**config.mk**
```make
export PLATFORM = ihp-sg13g2
export DESIGN_NAME = hazard_ctrl_mc
export DESIGN_NICKNAME = d
export VERILOG_FILES = /design/src/rtl/hazard_ctrl_mc_pkg.sv /design/src/rtl/hazard_ctrl_mc_mc_scoreboard.sv /design/src/rtl/hazard_ctrl_mc.sv
export SDC_FILE = /design/constraint.sdc
export NUM_CORES = 1
export LEC_CHECK = 0
export BUFFER_PORTS_ARGS = -buffer_cell sg13g2_buf_2
export CORE_MARGIN = 35
export CORE_UTILIZATION = 30
export CTS_CLUSTER_DIAMETER = 200
export DETAILED_ROUTE_END_ITERATION = 10
export PLACE_DENSITY = 0.63
export SYNTH_ARGS = -nofsm -noshare
export SYNTH_HDL_FRONTEND = slang
export SYNTH_HIERARCHICAL = 1
export SYNTH_SLANG_ARGS = --single-unit
```
**constraint.sdc**
```tcl
create_clock -name clk -period 3.92 [get_ports clk]
set_clock_uncertainty 0.2 [all_clocks]
set_input_delay 1.176 -clock clk [delete_from_list [all_inputs] [get_ports clk]]
set_output_delay 1.176 -clock clk [all_outputs]
set_load 0.01 [all_outputs]
```
**src/rtl/hazard_ctrl_mc_pkg.sv**
```systemverilog
`default_nettype none
// ============================================================================
// Module      : hazard_pkg
// Description : Shared types and constants for the RV32 hazard controller.
//               It holds the load-use FSM state encoding, the decoder opcode
//               constants and the default sequential PC increment.
// Revision    : 1.0 - initial release
// ============================================================================
package hazard_pkg;

  // Load-use FSM state encoding
  typedef enum logic [0:0] {
    IDLE    = 1'b0,
    LU_WAIT = 1'b1
  } lu_state_e;

  // Opcode constants for the decoders that feed this block
  localparam logic [6:0] OP_LOAD       = 7'b0000011;
  localparam logic [2:0] OP_BRANCH_GRP = 3'b110;

  // Sequential PC increment for 32-bit instructions
  localparam int PC_INC_DEFAULT = 4;

endpackage : hazard_pkg
`default_nettype wire

```
**src/rtl/hazard_ctrl_mc_mc_scoreboard.sv**
```systemverilog
`default_nettype none
// ============================================================================
// Module      : mc_scoreboard
// Description : Scoreboard for one non-pipelined multi-cycle unit (mul/div).
//               It tracks the busy flag, the remaining latency and the
//               destination of the in-flight op, and it raises a stall on a
//               RAW hit or a structural conflict.
// Ports       : clk, rst           - clock, async active-high reset
//               i_id_*             - ID-stage source/use/mc qualifiers
//               i_ex_*             - EX-stage issue information
//               i_redirect         - EX redirect this cycle (blocks issue)
//               o_busy             - unit occupied
//               o_stall            - RAW or structural stall request
// Revision    : 1.0 - initial release
// ============================================================================
module mc_scoreboard #(
  parameter int REG_AW = 5,
  parameter int MC_LAT = 4
) (
  input  logic              clk,
  input  logic              rst,
  input  logic              i_id_valid,
  input  logic [REG_AW-1:0] i_id_rs1,
  input  logic [REG_AW-1:0] i_id_rs2,
  input  logic              i_id_use_rs1,
  input  logic              i_id_use_rs2,
  input  logic              i_id_is_mc,
  input  logic              i_ex_valid,
  input  logic [REG_AW-1:0] i_ex_rd,
  input  logic              i_ex_wen,
  input  logic              i_ex_is_mc,
  input  logic              i_redirect,
  output logic              o_busy,
  output logic              o_stall
);

  localparam int MC_CW = $clog2(MC_LAT);

  logic [MC_CW-1:0]  r_cnt;
  logic              r_busy;
  logic [REG_AW-1:0] r_rd;

  logic w_issue;
  logic w_ex_mc;
  logic w_raw_inflight;
  logic w_raw_issue;
  logic w_struct;

  // x0 never hazards, so a zero index is a miss by construction
  function automatic logic f_src_hit(input logic              valid,
                                     input logic              use_rs,
                                     input logic [REG_AW-1:0] rs,
                                     input logic [REG_AW-1:0] r);
    return valid & use_rs & (rs != '0) & (rs == r);
  endfunction

  assign w_ex_mc = i_ex_valid & i_ex_is_mc;
  assign w_issue = w_ex_mc & ~i_redirect;

  always_ff @(posedge clk or posedge rst) begin
    if (rst) begin
      r_busy <= 1'b0;
      r_cnt  <= '0;
      r_rd   <= '0;
    end else if (w_issue) begin
      r_busy <= 1'b1;
      r_cnt  <= MC_CW'(MC_LAT - 1);
      r_rd   <= i_ex_wen ? i_ex_rd : '0;
    end else if (r_busy) begin
      // Busy drops on the edge where the counter has reached zero,
      // so the unit reads busy for exactly MC_LAT cycles
      if (r_cnt == '0) begin
        r_busy <= 1'b0;
      end else begin
        r_cnt <= r_cnt - MC_CW'(1);
      end
    end
  end

  assign w_raw_inflight = r_busy & (r_rd != '0) &
                          (f_src_hit(i_id_valid, i_id_use_rs1, i_id_rs1, r_rd) |
                           f_src_hit(i_id_valid, i_id_use_rs2, i_id_rs2, r_rd));

  assign w_raw_issue = w_ex_mc & i_ex_wen &
                       (f_src_hit(i_id_valid, i_id_use_rs1, i_id_rs1, i_ex_rd) |
                        f_src_hit(i_id_valid, i_id_use_rs2, i_id_rs2, i_ex_rd));

  assign w_struct = i_id_valid & i_id_is_mc & (r_busy | w_ex_mc);

  assign o_busy  = r_busy;
  assign o_stall = w_raw_inflight | w_raw_issue | w_struct;

endmodule : mc_scoreboard
`default_nettype wire

```
**src/rtl/hazard_ctrl_mc.sv**
```systemverilog
`default_nettype none
// ============================================================================
// Module      : hazard_ctrl_mc
// Description : Pipeline hazard controller for the 5-stage RV32 core.
//               Load-use stalls with configurable latency, a multi-cycle unit
//               scoreboard, and branch/jump redirect that overrides stalls.
// Ports       : clk, rst                 - clock, async active-high reset
//               id_*                     - ID-stage instruction info
//               ex_*                     - EX-stage instruction info
//               stall_pc, stall_id       - hold PC / IF-ID register
//               flush_id, flush_ex       - zero IF-ID / ID-EX register
//               redirect_valid/_pc       - fetch redirect request/address
//               mc_busy                  - multi-cycle unit occupied
// Revision    : 1.0 - initial release
// ============================================================================
module hazard_ctrl_mc
  import hazard_pkg::*;
#(
  parameter int XLEN     = 32,
  parameter int REG_AW   = 5,
  parameter int LOAD_LAT = 1,
  parameter int MC_LAT   = 4,
  parameter int PC_INC   = PC_INC_DEFAULT
) (
  input  logic              clk,
  input  logic              rst,
  input  logic              id_valid,
  input  logic [REG_AW-1:0] id_rs1,
  input  logic [REG_AW-1:0] id_rs2,
  input  logic              id_use_rs1,
  input  logic              id_use_rs2,
  input  logic              id_is_mc,
  input  logic [XLEN-1:0]   id_pc,
  input  logic              ex_valid,
  input  logic [REG_AW-1:0] ex_rd,
  input  logic              ex_wen,
  input  logic              ex_is_load,
  input  logic              ex_is_mc,
  input  logic              ex_is_ctrl,
  input  logic              ex_taken,
  input  logic [XLEN-1:0]   ex_target,
  input  logic [XLEN-1:0]   ex_pc,
  output logic              stall_pc,
  output logic              stall_id,
  output logic              flush_id,
  output logic              flush_ex,
  output logic              redirect_valid,
  output logic [XLEN-1:0]   redirect_pc,
  output logic              mc_busy
);

  localparam int LU_CW = 3;

  lu_state_e        r_state;
  lu_state_e        w_state_nxt;
  logic [LU_CW-1:0] r_lu_cnt;
  logic [LU_CW-1:0] w_lu_cnt_nxt;

  logic            w_lu_det;
  logic            w_lu_stall;
  logic            w_mc_stall;
  logic            w_mc_busy;
  logic            w_stall_any;
  logic [XLEN-1:0] w_seq_pc;
  logic [XLEN-1:0] w_actual;
  logic            w_redirect;

  function automatic logic f_src_hit(input logic              valid,
                                     input logic              use_rs,
                                     input logic [REG_AW-1:0] rs,
                                     input logic [REG_AW-1:0] r);
    return valid & use_rs & (rs != '0) & (rs == r);
  endfunction

  // --------------------------------------------------------------------------
  // Redirect compare: the XLEN-wide add wraps naturally past the top of memory
  // --------------------------------------------------------------------------
  assign w_seq_pc   = ex_pc + XLEN'(PC_INC);
  assign w_actual   = ex_taken ? ex_target : w_seq_pc;
  assign w_redirect = ex_valid & ex_is_ctrl & (~id_valid | (w_actual != id_pc));

  // --------------------------------------------------------------------------
  // Load-use detection and FSM
  // --------------------------------------------------------------------------
  assign w_lu_det = ex_valid & ex_is_load & ex_wen &
                    (f_src_hit(id_valid, id_use_rs1, id_rs1, ex_rd) |
                     f_src_hit(id_valid, id_use_rs2, id_rs2, ex_rd));

  always_ff @(posedge clk or posedge rst) begin
    if (rst) begin
      r_state  <= IDLE;
      r_lu_cnt <= '0;
    end else begin
      r_state  <= w_state_nxt;
      r_lu_cnt <= w_lu_cnt_nxt;
    end
  end

  always_comb begin
    w_state_nxt  = r_state;
    w_lu_cnt_nxt = r_lu_cnt;
    if (w_redirect) begin
      // A younger-than-branch stall sequence is abandoned
      w_state_nxt  = IDLE;
      w_lu_cnt_nxt = '0;
    end else begin
      case (r_state)
        IDLE: begin
          // The detect cycle is itself the first bubble
          if (w_lu_det && (LOAD_LAT > 1)) begin
            w_state_nxt  = LU_WAIT;
            w_lu_cnt_nxt = LU_CW'(LOAD_LAT - 1);
          end
        end
        LU_WAIT: begin
          if (r_lu_cnt == LU_CW'(1)) begin
            w_state_nxt  = IDLE;
            w_lu_cnt_nxt = '0;
          end else begin
            w_lu_cnt_nxt = r_lu_cnt - LU_CW'(1);
          end
        end
        default: begin
          w_state_nxt  = IDLE;
          w_lu_cnt_nxt = '0;
        end
      endcase
    end
  end

  always_comb begin
    w_lu_stall = 1'b0;
    case (r_state)
      IDLE:    w_lu_stall = w_lu_det;
      LU_WAIT: w_lu_stall = 1'b1;
      default: w_lu_stall = 1'b0;
    endcase
  end

  // --------------------------------------------------------------------------
  // Multi-cycle unit scoreboard
  // --------------------------------------------------------------------------
  mc_scoreboard #(
    .REG_AW (REG_AW),
    .MC_LAT (MC_LAT)
  ) u_mc_scoreboard (
    .clk          (clk),
    .rst          (rst),
    .i_id_valid   (id_valid),
    .i_id_rs1     (id_rs1),
    .i_id_rs2     (id_rs2),
    .i_id_use_rs1 (id_use_rs1),
    .i_id_use_rs2 (id_use_rs2),
    .i_id_is_mc   (id_is_mc),
    .i_ex_valid   (ex_valid),
    .i_ex_rd      (ex_rd),
    .i_ex_wen     (ex_wen),
    .i_ex_is_mc   (ex_is_mc),
    .i_redirect   (w_redirect),
    .o_busy       (w_mc_busy),
    .o_stall      (w_mc_stall)
  );

  // --------------------------------------------------------------------------
  // Output merge: redirect wins over every stall; everything is held low
  // during reset, including the combinational redirect address
  // --------------------------------------------------------------------------
  assign w_stall_any = w_lu_stall | w_mc_stall;

  always_comb begin
    stall_pc       = 1'b0;
    stall_id       = 1'b0;
    flush_id       = 1'b0;
    flush_ex       = 1'b0;
    redirect_valid = 1'b0;
    redirect_pc    = '0;
    mc_busy        = 1'b0;
    if (!rst) begin
      redirect_pc    = w_actual;
      redirect_valid = w_redirect;
      mc_busy        = w_mc_busy;
      if (w_redirect) begin
        flush_id = 1'b1;
        flush_ex = 1'b1;
      end else if (w_stall_any) begin
        stall_pc = 1'b1;
        stall_id = 1'b1;
        flush_ex = 1'b1;
      end
    end
  end

endmodule : hazard_ctrl_mc
`default_nettype wire

```
==> impl_metrics.yaml, run 1 <==
die:
  chipHeight_um: 220
  fp.dieW_um: 220
  tap_cells: 0
  io_pins: 161
  core_area_um2: 22100
  die-area_um2: 48600
  initial_utilization: 0.307
  rows: 39
synthesis:
  syn-num-nets: 727
  netlist_top_cells_count: "nand2_1, nor2_1, a21oi_1, xnor2_1, xor2_1"
  yosysMostFrequentCell: "nand2_1"
  ys.flop_type: "dfrbpq_1"
  yosys_warnings: 4
  ys_seq_area_frac: 0.0865
  synth-seq-cells: 12
  avgSynthCellArea_um2: 11.2
  synth_top_area_share: 0.100
  synthCells: 604
  synth.cell_area_um2: 6790
  synthTopCellsByArea: "xnor2_1, xor2_1, dfrbpq_1, nand2_1, a21oi_1"
  synth.distinct_cells: 37
  synth_area_leader_cell: "xnor2_1"
power:
  seqPwrFrac: 0.326
  intPower_uw: 425
  p_total_uw: 656
  combPwrFrac: 0.542
  p_switching_uw: 231
  leakage_nw: 820
  sw_frac_of_total: 0.351
  worst_ir_drop_vdd_v: 0.00181
  power_density_nw_per_um2: 67.5
  p_clk_frac: 0.131
global_route:
  busiest_layer: "Metal2"
  grt_overflow: 0
  grt_max_degree: 9
  gr-usage-metal2: 0.170
  antenna_found_initial: 0
  metal3_usage: 0.122
  grt_pass1_wl_mm: 39.2
  first_global_vias: 5412
  grtUsagemetal4: 0.000357
  track_usage: 0.0721
clock_tree:
  cts_root_buffer: "buf_8"
  cts_tree: "done"
  clockBufferDepth: 2
  clk_pin_slew_ns: 0.03
  cts.sinks: 12
  cts_hold_buf: 0
  cts.htree.levels: 1
  clock_latency_ns: 0.13
  numCtsBuffers: 3
sta:
  final-max-slew-violation-count: 0
  setup_ws_ns: -0.303
  hold_viol: 0
  fmax_ghz: 0.237
  min_period_over_period: 1.08
  maxSlewHeadroom: 0.909
  setup-violations-final: 13
  finalCriticalPeriod_ns: 4.22
  fanout_violations: 0
  grt_setup_unrepaired: "true"
  worst_slew_pin_slew_ns: 0.229
critical_path:
  crit_path_max_fanout: 4
  arrival_ns: 2.85
  crit_required_ns: 2.54
  rr_worst_depth: 4
  ff2ff_setup_slack_ns: 2.91
  end_kind: "output port"
  crit_type: "primary input to output port"
  startpoint_type: "primary input"
drt:
  wl_metal2_mm: 13.2
  routed_via_density: 5.99
  dr_wl_metal4_mm: 1.67
  route.metal3.wl_mm: 12.9
  route.antenna.remaining_nets: 0
  first_iter_violations: 425
  wl_per_cell_um: 30.0
  firstDrtPassIters: 4
  drc: 0
  num_vias: 5550
  drt-total-wl_mm: 27.8
hold_path:
  hold_class: "flip-flop to flip-flop"
  hold_depth: 2
layout:
  areaGrowthSynthToFinish_pct: 43.1
  fin_nets: 1052
  drive_above_1_share: 0.259
  antennaDiodeCount: 0
  fin_cells: 927
  nFillCells: 1461
status:
  status: "finished with violations"
  violations: "setup timing"
placed_design:
  place_inst: 892
  place.gp.congestion: 0.606
  hpwlAfterDp_mm: 24.1
  port-buffer-count: 160
run:
  drv.max_cap_violation_count: 0
layout by cell type (no fill, tap or decap), types with 10 or more instances in the layout:
cell type,n
nor4_1,22
nand4_1,25
buf_2,185
a21o_1,10
buf_1,167
o21ai_1,37
xnor2_1,47
nor3_1,29
a22oi_1,14
nand2b_1,16
nand2_1,58
buf_8,12
a21oi_1,43
xor2_1,46
inv_1,28
dfrbpq_1,12
nand3_1,21
nor2_1,51
and2_1,11
nor4_2,11
path summary, 6_finish.rpt:
check                                         start                        to
hold reg to reg            u_mc_scoreboard/r_cnt[1]  u_mc_scoreboard/r_cnt[1]
min in group asynchronous                       rst  u_mc_scoreboard/r_cnt[1]
max in group asynchronous                       rst               r_lu_cnt[2]
setup reg to reg                            r_state               r_lu_cnt[2]
setup / recovery                           ex_pc[7]            redirect_valid
hold / removal             u_mc_scoreboard/r_cnt[1]  u_mc_scoreboard/r_cnt[1]
layout make-up:
| class | instances | area, um^2 | share of cell area |
|---|---|---|---|
| Inverter | 29 | 160 | 0.0164 |
| Timing Repair Buffer | 371 | 3370 | 0.347 |
| Clock buffer | 3 | 70.8 | 0.00728 |
| Sequential cell | 12 | 588 | 0.0605 |
| Multi-Input combinational cell | 512 | 5530 | 0.569 |
critical path: stages:
cell,delay (ns)
buf_16,0.05
buf_16,0.06
nand3_1,0.12
buf_8,0.12
buf_1,0.10
nor3_2,0.12
buf_1,0.11
nand2b_1,0.07
nand3b_1,0.08
nor4_1,0.21
and4_1,0.23
a21o_1,0.13
buf_1,0.08
nand2_2,0.08
buf_2,0.11
metal layers:
metal / share of wire / up-vias
Metal3: 0.47 / 251
Metal4: 0.060 / 2
Metal2: 0.47 / 2525
Metal5: 0.00032 / -
Metal1: - / 2772
power groups by stage:
stage               logic, mW  registers, mW  clock network, mW
floorplan               0.183          0.210                  0
global placement        0.328          0.215                  0
detailed placement      0.330          0.215                  0
CTS                     0.343          0.214             0.0863
global route            0.388          0.217             0.0903
finish                  0.356          0.214             0.0862
repair_timing:
action	4_1_cts	5_1_grt
setup buffers	26	7
endpoints found under the setup margin	6	24
gates resized for setup	15	25
pin swaps	20	16
stage by stage:
step           instance area, um^2  setup WS [ns]  hold WS [ns]  TNS [ns]   util
6_report                      9720         -0.303         0.116     -2.24  0.439
5_1_grt                       9720         -0.400         0.133     -4.20  0.439
4_1_cts                       9450         -0.295         0.115     -1.64  0.427
3_5_place_dp                  9050         -0.373         0.105     -1.71  0.409
3_3_place_gp                  9050         -0.387         0.107     -1.75  0.409
2_1_floorplan                 6840        -0.0877        0.0839    -0.179      -
sequential cells by signal, indices dropped and copies added, names as in the netlist:
register,flops
u_mc_scoreboard/o_busy,1
u_mc_scoreboard/r_rd,5
u_mc_scoreboard/r_cnt,2
r_state,1
r_lu_cnt,3
kinds of logic (layout without fill, tap and decap cells):
| logic type | count (synthesis) | count (layout) | synth area share |
|---|---|---|---|
| DFF | 12 | 12 | 0.0865 |
| and+or+nand+nor | 300 | 300 | 0.417 |
| muxes | 4 | 4 | 0.0107 |
| buffers and inverters | 80 | 403 | 0.119 |
| xor gates and xnor gates | 93 | 93 | 0.199 |
| AOI/OAI and AO/OA | 115 | 115 | 0.168 |
No activity file was read; power rests on OpenSTA's default activity.
==> inputs of run 2 (changes only) <==
--- a/config.mk
+++ b/config.mk
@@ -5,8 +5,8 @@
 export SDC_FILE = /design/constraint.sdc
 export NUM_CORES = 1
 export LEC_CHECK = 0
-export BUFFER_PORTS_ARGS = -buffer_cell sg13g2_buf_2
-export CORE_MARGIN = 35
+export BUFFER_PORTS_ARGS = -buffer_cell sg13g2_buf_1
+export CORE_MARGIN = 30
 export CORE_UTILIZATION = 30
 export CTS_CLUSTER_DIAMETER = 200
 export DETAILED_ROUTE_END_ITERATION = 10
==> impl_metrics.yaml, run 2 (synthesized netlist as in run 1, its figures left out) <==
hold_path:
  hold_class: "flip-flop to flip-flop"
  hold_depth: 2
placed_design:
  dpl_cell_area_um2: 8900
  port-buffer-count: 160
  place.gp.congestion: 0.608
  hpwlAfterDp_mm: 22.9
critical_path:
  end_kind: "output port"
  slowest_stage: "or4_1"
  worstSetupStartpoint: "ex_pc[8]"
  arrival_ns: 2.81
  startpoint_type: "primary input"
  cp_num_cells: 14
  path_cells: "buf_16 -> nand4_1 -> buf_2 -> buf_8 -> nor3_2 -> nand3_1 -> mux2_1 -> or4_1 -> buf_2 -> nor3_2 -> o21ai_1 -> buf_2 -> nor3_2 -> buf_2"
  r2r-start: "r_state"
  r2r_end: "r_lu_cnt[2]"
  ff2ff_setup_slack_ns: 2.93
  rr_worst_depth: 4
  crit_end: "stall_pc"
  cp_top_family: "simple AND/OR/NAND/NOR gates"
  crit_path_max_fanout: 3
  worst_path_most_repeated_cell: "buf_2"
  crit_type: "primary input to output port"
  cpPeakStageDelay_ns: 0.21
  crit_required_ns: 2.54
  cp.buffers_inverters: 6
die:
  tap_cells: 0
  die-area_um2: 44300
  chipHeight_um: 210
  fp.dieW_um: 210
  initial_utilization: 0.307
  io_pins: 161
  rows: 39
  core_area_um2: 22100
drt:
  num_vias: 5528
  dr_wl_metal4_mm: 1.33
  wl_per_cell_um: 27.8
  routed_via_density: 5.78
  drc: 0
  route.antenna.remaining_nets: 0
  route.metal3.wl_mm: 12.8
  first_iter_violations: 401
  drt-total-wl_mm: 26.6
  firstDrtPassIters: 4
  wl_metal2_mm: 12.5
sta:
  setup_ws_ns: -0.268
  grt_setup_unrepaired: "true"
  fanout_violations: 0
  hold_viol: 0
  maxSlewHeadroom: 0.880
  setup-violations-final: 5
  fmax_ghz: 0.239
  worst_slew_pin_slew_ns: 0.302
  min_period_over_period: 1.07
  final-max-slew-violation-count: 0
  finalCriticalPeriod_ns: 4.19
  tns_ns: -1.18
global_route:
  grt_pass1_wl_mm: 38.5
  grt_overflow: 0
  grt_max_degree: 9
  antenna_found_initial: 0
  first_global_vias: 5542
  track_usage: 0.0759
clock_tree:
  numCtsBuffers: 3
  cts.sinks: 12
  clockBufferDepth: 2
  clock_latency_ns: 0.12
  clk_pin_slew_ns: 0.03
  cts_root_buffer: "buf_8"
  cts.htree.levels: 1
  cts_hold_buf: 0
  cts_tree: "done"
layout:
  reg_top3: "u_mc_scoreboard/r_rd (5), r_lu_cnt (3), u_mc_scoreboard/r_cnt (2)"
  design_area_um2: 9860
  layout_common_cells: "buf_1, nand2_1, nor2_1"
  regMostFlops: "u_mc_scoreboard/r_rd"
  areaGrowthSynthToFinish_pct: 45.2
  fin_nets: 1082
  largest_reg_flops: 5
  layout_commonest_cell: "buf_1"
  drive_above_1_share: 0.114
  antennaDiodeCount: 0
status:
  status: "finished with violations"
  violations: "setup timing"
power:
  p_clk_frac: 0.130
  worst_ir_drop_vdd_v: 0.00209
  seqPwrFrac: 0.331
  p_switching_uw: 228
  leakage_nw: 805
  power_density_nw_per_um2: 65.4
  intPower_uw: 416
  sw_frac_of_total: 0.354
  p_total_uw: 645
  combPwrFrac: 0.539
run:
  drv.max_cap_violation_count: 0
==> run 2: changes by cell type in the layout (fill, tap and decap cells not counted), sizes merged <==
cell  before  now
buf      374  404
==> run 2: per-layer routing <==
metal	up-vias	share of wire	global-route usage
Metal1	2834	-	-
Metal2	2492	0.47	0.173
Metal3	200	0.48	0.133
Metal4	2	0.050	0.00205
Metal5	-	0.000038	0
==> run 2: repair_timing <==
| action | 4_1_cts | 5_1_grt |
|---|---|---|
| hold endpoints to repair | 0 | 0 |
| resized for setup | 59 | 35 |
| pin swaps | 34 | 25 |
| setup buffers | 35 | 19 |
| endpoints found under the setup margin | 9 | 25 |
==> run 2: worst min-delay path by stage <==
stage / start / end / slack [ns]
after floorplan: r_state / r_state / 0.08
after global placement: u_mc_scoreboard/r_cnt[1] / u_mc_scoreboard/r_cnt[1] / 0.11
after detailed placement: u_mc_scoreboard/r_cnt[1] / u_mc_scoreboard/r_cnt[1] / 0.11
after CTS: r_state / r_state / 0.12
after global routing: r_state / r_state / 0.14
final: u_mc_scoreboard/r_cnt[1] / u_mc_scoreboard/r_cnt[1] / 0.12
==> run 2: tightest hold or removal path, cell delays in order (launching register included) <==
cell and delay, ns:
dfrbpq_1 0.19, o21ai_1 0.05, nand2_1 0.05
==> run 2: cell type report <==
class,count,area [um^2]
Fill cell,1459,12300
Multi-Input combinational cell,512,5600
Timing Repair Buffer,401,3450
Sequential cell,12,588
Inverter,29,160
Clock buffer,3,70.8
==> run 2: power by group through the flow <==
stage / Combinational [mW] / Clock, mW / Sequential (mW)
after global placement: 0.311 / 0 / 0.215
after CTS: 0.335 / 0.0852 / 0.213
after floorplan: 0.183 / 0 / 0.210
after global routing: 0.379 / 0.0890 / 0.217
final: 0.347 / 0.0840 / 0.214
after detailed placement: 0.312 / 0 / 0.214
==> run 2: per-stage QoR <==
| stage | utilization | hold WS (ns) | setup WS [ns] | std cells |
|---|---|---|---|---|
| final | 0.445 | 0.120 | -0.268 | 957 |
| after global routing | 0.445 | 0.137 | -0.331 | 957 |
| after CTS | 0.432 | 0.118 | -0.206 | 951 |
| after detailed placement | 0.402 | 0.106 | -0.312 | 916 |
| after global placement | 0.402 | 0.105 | -0.373 | 916 |
| after floorplan | - | 0.0839 | -0.0877 | 604 |
==> inputs of run 3 (changes only) <==
--- a/config.mk
+++ b/config.mk
@@ -5,12 +5,12 @@
 export SDC_FILE = /design/constraint.sdc
 export NUM_CORES = 1
 export LEC_CHECK = 0
-export BUFFER_PORTS_ARGS = -buffer_cell sg13g2_buf_1
 export CORE_MARGIN = 30
 export CORE_UTILIZATION = 30
 export CTS_CLUSTER_DIAMETER = 200
 export DETAILED_ROUTE_END_ITERATION = 10
-export PLACE_DENSITY = 0.63
+export DONT_BUFFER_PORTS = 1
+export PLACE_DENSITY = 0.54
 export SYNTH_ARGS = -nofsm -noshare
 export SYNTH_HDL_FRONTEND = slang
 export SYNTH_HIERARCHICAL = 1
==> impl_metrics.yaml, run 3 (synthesized netlist as in run 1, its figures left out) <==
critical_path:
  r2r-start: "r_state"
  crit_type: "primary input to output port"
  arrival_ns: 2.68
  rr_worst_depth: 4
  cpPeakStageDelay_ns: 0.24
  slowest_stage: "or4_1"
  path_cells: "nand4_1 -> buf_2 -> nor3_2 -> nand3_1 -> mux2_1 -> or4_1 -> buf_1 -> nor3_2 -> o21ai_1 -> nor3_2 -> buf_8"
  worst_path_most_repeated_cell: "nor3_2"
  end_kind: "output port"
  r2r_end: "r_lu_cnt[2]"
  crit_required_ns: 2.54
  startpoint_type: "primary input"
  ff2ff_setup_slack_ns: 2.93
  crit_path_max_fanout: 9
sta:
  final-max-slew-violation-count: 0
  worst_slew_pin_slew_ns: 0.294
  hold_viol: 0
  finalCriticalPeriod_ns: 4.06
  maxSlewHeadroom: 0.883
  grt_setup_unrepaired: "true"
  fmax_ghz: 0.246
  setup_ws_ns: -0.140
  setup-violations-final: 6
  fanout_violations: 0
  min_period_over_period: 1.04
  finalHoldWorstSlack_ns: 0.120
hold_path:
  hold_end: "r_state"
  min_from: "r_state"
  hold_depth: 2
  hold_class: "flip-flop to flip-flop"
die:
  fp.dieW_um: 210
  core_area_um2: 22100
  initial_utilization: 0.307
  rows: 39
  io_pins: 161
  chipHeight_um: 210
  die-area_um2: 44300
  tap_cells: 0
power:
  worst_ir_drop_vdd_v: 0.000682
  p_total_uw: 506
  power_density_nw_per_um2: 71.2
  intPower_uw: 351
  p_clk_frac: 0.167
  combPwrFrac: 0.411
  leakage_nw: 951
  p_switching_uw: 153
  seqPwrFrac: 0.422
  sw_frac_of_total: 0.303
clock_tree:
  clock_latency_ns: 0.12
  cts_tree: "done"
  cts_root_buffer: "buf_8"
  cts.htree.levels: 1
  clockBufferDepth: 2
  numCtsBuffers: 3
  clk_pin_slew_ns: 0.03
  cts_hold_buf: 0
  cts.sinks: 12
drt:
  wl_per_cell_um: 37.8
  drt-total-wl_mm: 24.6
  route.antenna.remaining_nets: 0
  routed_via_density: 7.06
  first_iter_violations: 264
  num_vias: 4599
  drc: 0
  firstDrtPassIters: 4
global_route:
  grt_pass1_wl_mm: 34.9
  grt_overflow: 0
  first_global_vias: 4430
  antenna_found_initial: 0
  track_usage: 0.0700
  grt_max_degree: 76
layout:
  layout_commonest_cell: "buf_1"
  fin_nets: 776
  regArea_um2: 588
  areaGrowthSynthToFinish_pct: 4.57
  antennaDiodeCount: 0
  layout_common_cells: "buf_1, nand2_1, nor2_1"
  regMostFlops: "u_mc_scoreboard/r_rd"
  largest_reg_flops: 5
  reg_top3: "u_mc_scoreboard/r_rd (5), r_lu_cnt (3), u_mc_scoreboard/r_cnt (2)"
  drive_above_1_share: 0.0768
  fin_cells: 651
  multiInputGateArea_um2: 5490
  nFillCells: 1560
status:
  violations: "setup timing"
  status: "finished with violations"
placed_design:
  place.gp.congestion: 0.613
  hpwlAfterDp_mm: 21.3
  port-buffer-count: 0
  place_inst: 619
run:
  drv.max_cap_violation_count: 0
==> run 3: cell count changes in the layout (fill, tap and decap cells not counted), moves of 7 or more <==
cell	before	now
buf_2	37	10
buf_1	335	77
buf_8	25	6
nor4_1	18	25
nor4_2	15	8
==> run 3: layout make-up <==
| class | instances | area share |
|---|---|---|
| multi-input combinational | 512 | 0.773 |
| sequential | 12 | 0.0828 |
| inverter | 29 | 0.0227 |
| clock buffer | 3 | 0.00996 |
| timing repair buffer | 95 | 0.112 |
==> run 3: layer usage <==
layer   track usage  wire length [um]
Metal5            0                 0
Metal4     0.000782              1100
Metal3        0.114             11100
Metal2        0.171             12400
==> run 3: power groups by stage <==
stage	Clock, mW	Combinational (mW)	Sequential [mW]
6_report	0.0847	0.208	0.213
2_1_floorplan	0	0.183	0.210
5_1_grt	0.0880	0.229	0.216
4_1_cts	0.0852	0.207	0.213
3_5_place_dp	0	0.199	0.215
3_3_place_gp	0	0.196	0.214
==> run 3: worst max-delay path by stage <==
stage | slack (ns) | to | startpoint | depth (start not counted)
4_1_cts | -0.09 | flush_ex | ex_pc[4] | 10
3_3_place_gp | -0.21 | redirect_valid | ex_pc[4] | 10
6_report | -0.14 | stall_pc | ex_pc[8] | 11
3_5_place_dp | -0.23 | flush_ex | ex_pc[4] | 10
2_1_floorplan | -0.09 | stall_pc | ex_pc[2] | 12
5_1_grt | -0.23 | stall_pc | ex_pc[4] | 13
==> run 3: through the flow <==
stage | util | setup WS [ns] | cell area (um^2) | TNS (ns)
detailed placement | 0.302 | -0.227 | 6690 | -1.05
floorplan | - | -0.0877 | 6840 | -0.179
finish | 0.321 | -0.140 | 7100 | -0.640
CTS | 0.319 | -0.0926 | 7070 | -0.541
global placement | 0.302 | -0.210 | 6690 | -0.997
global route | 0.321 | -0.231 | 7100 | -1.25
==> run 3: repair_timing <==
item	in CTS	in global routing
setup buffers	31	4
pin swaps	21	25
setup endpoints to repair	5	7
resized for setup	13	7
==> run 3: critical path, delay by kind of cell <==
| kind | cells | cell delay, ns |
|---|---|---|
| AO/OA/AOI/OAI | 1 | 0.12 |
| buffers and inverters | 3 | 0.34 |
| multiplexers | 1 | 0.17 |
| AND/OR/NAND/NOR | 6 | 0.88 |
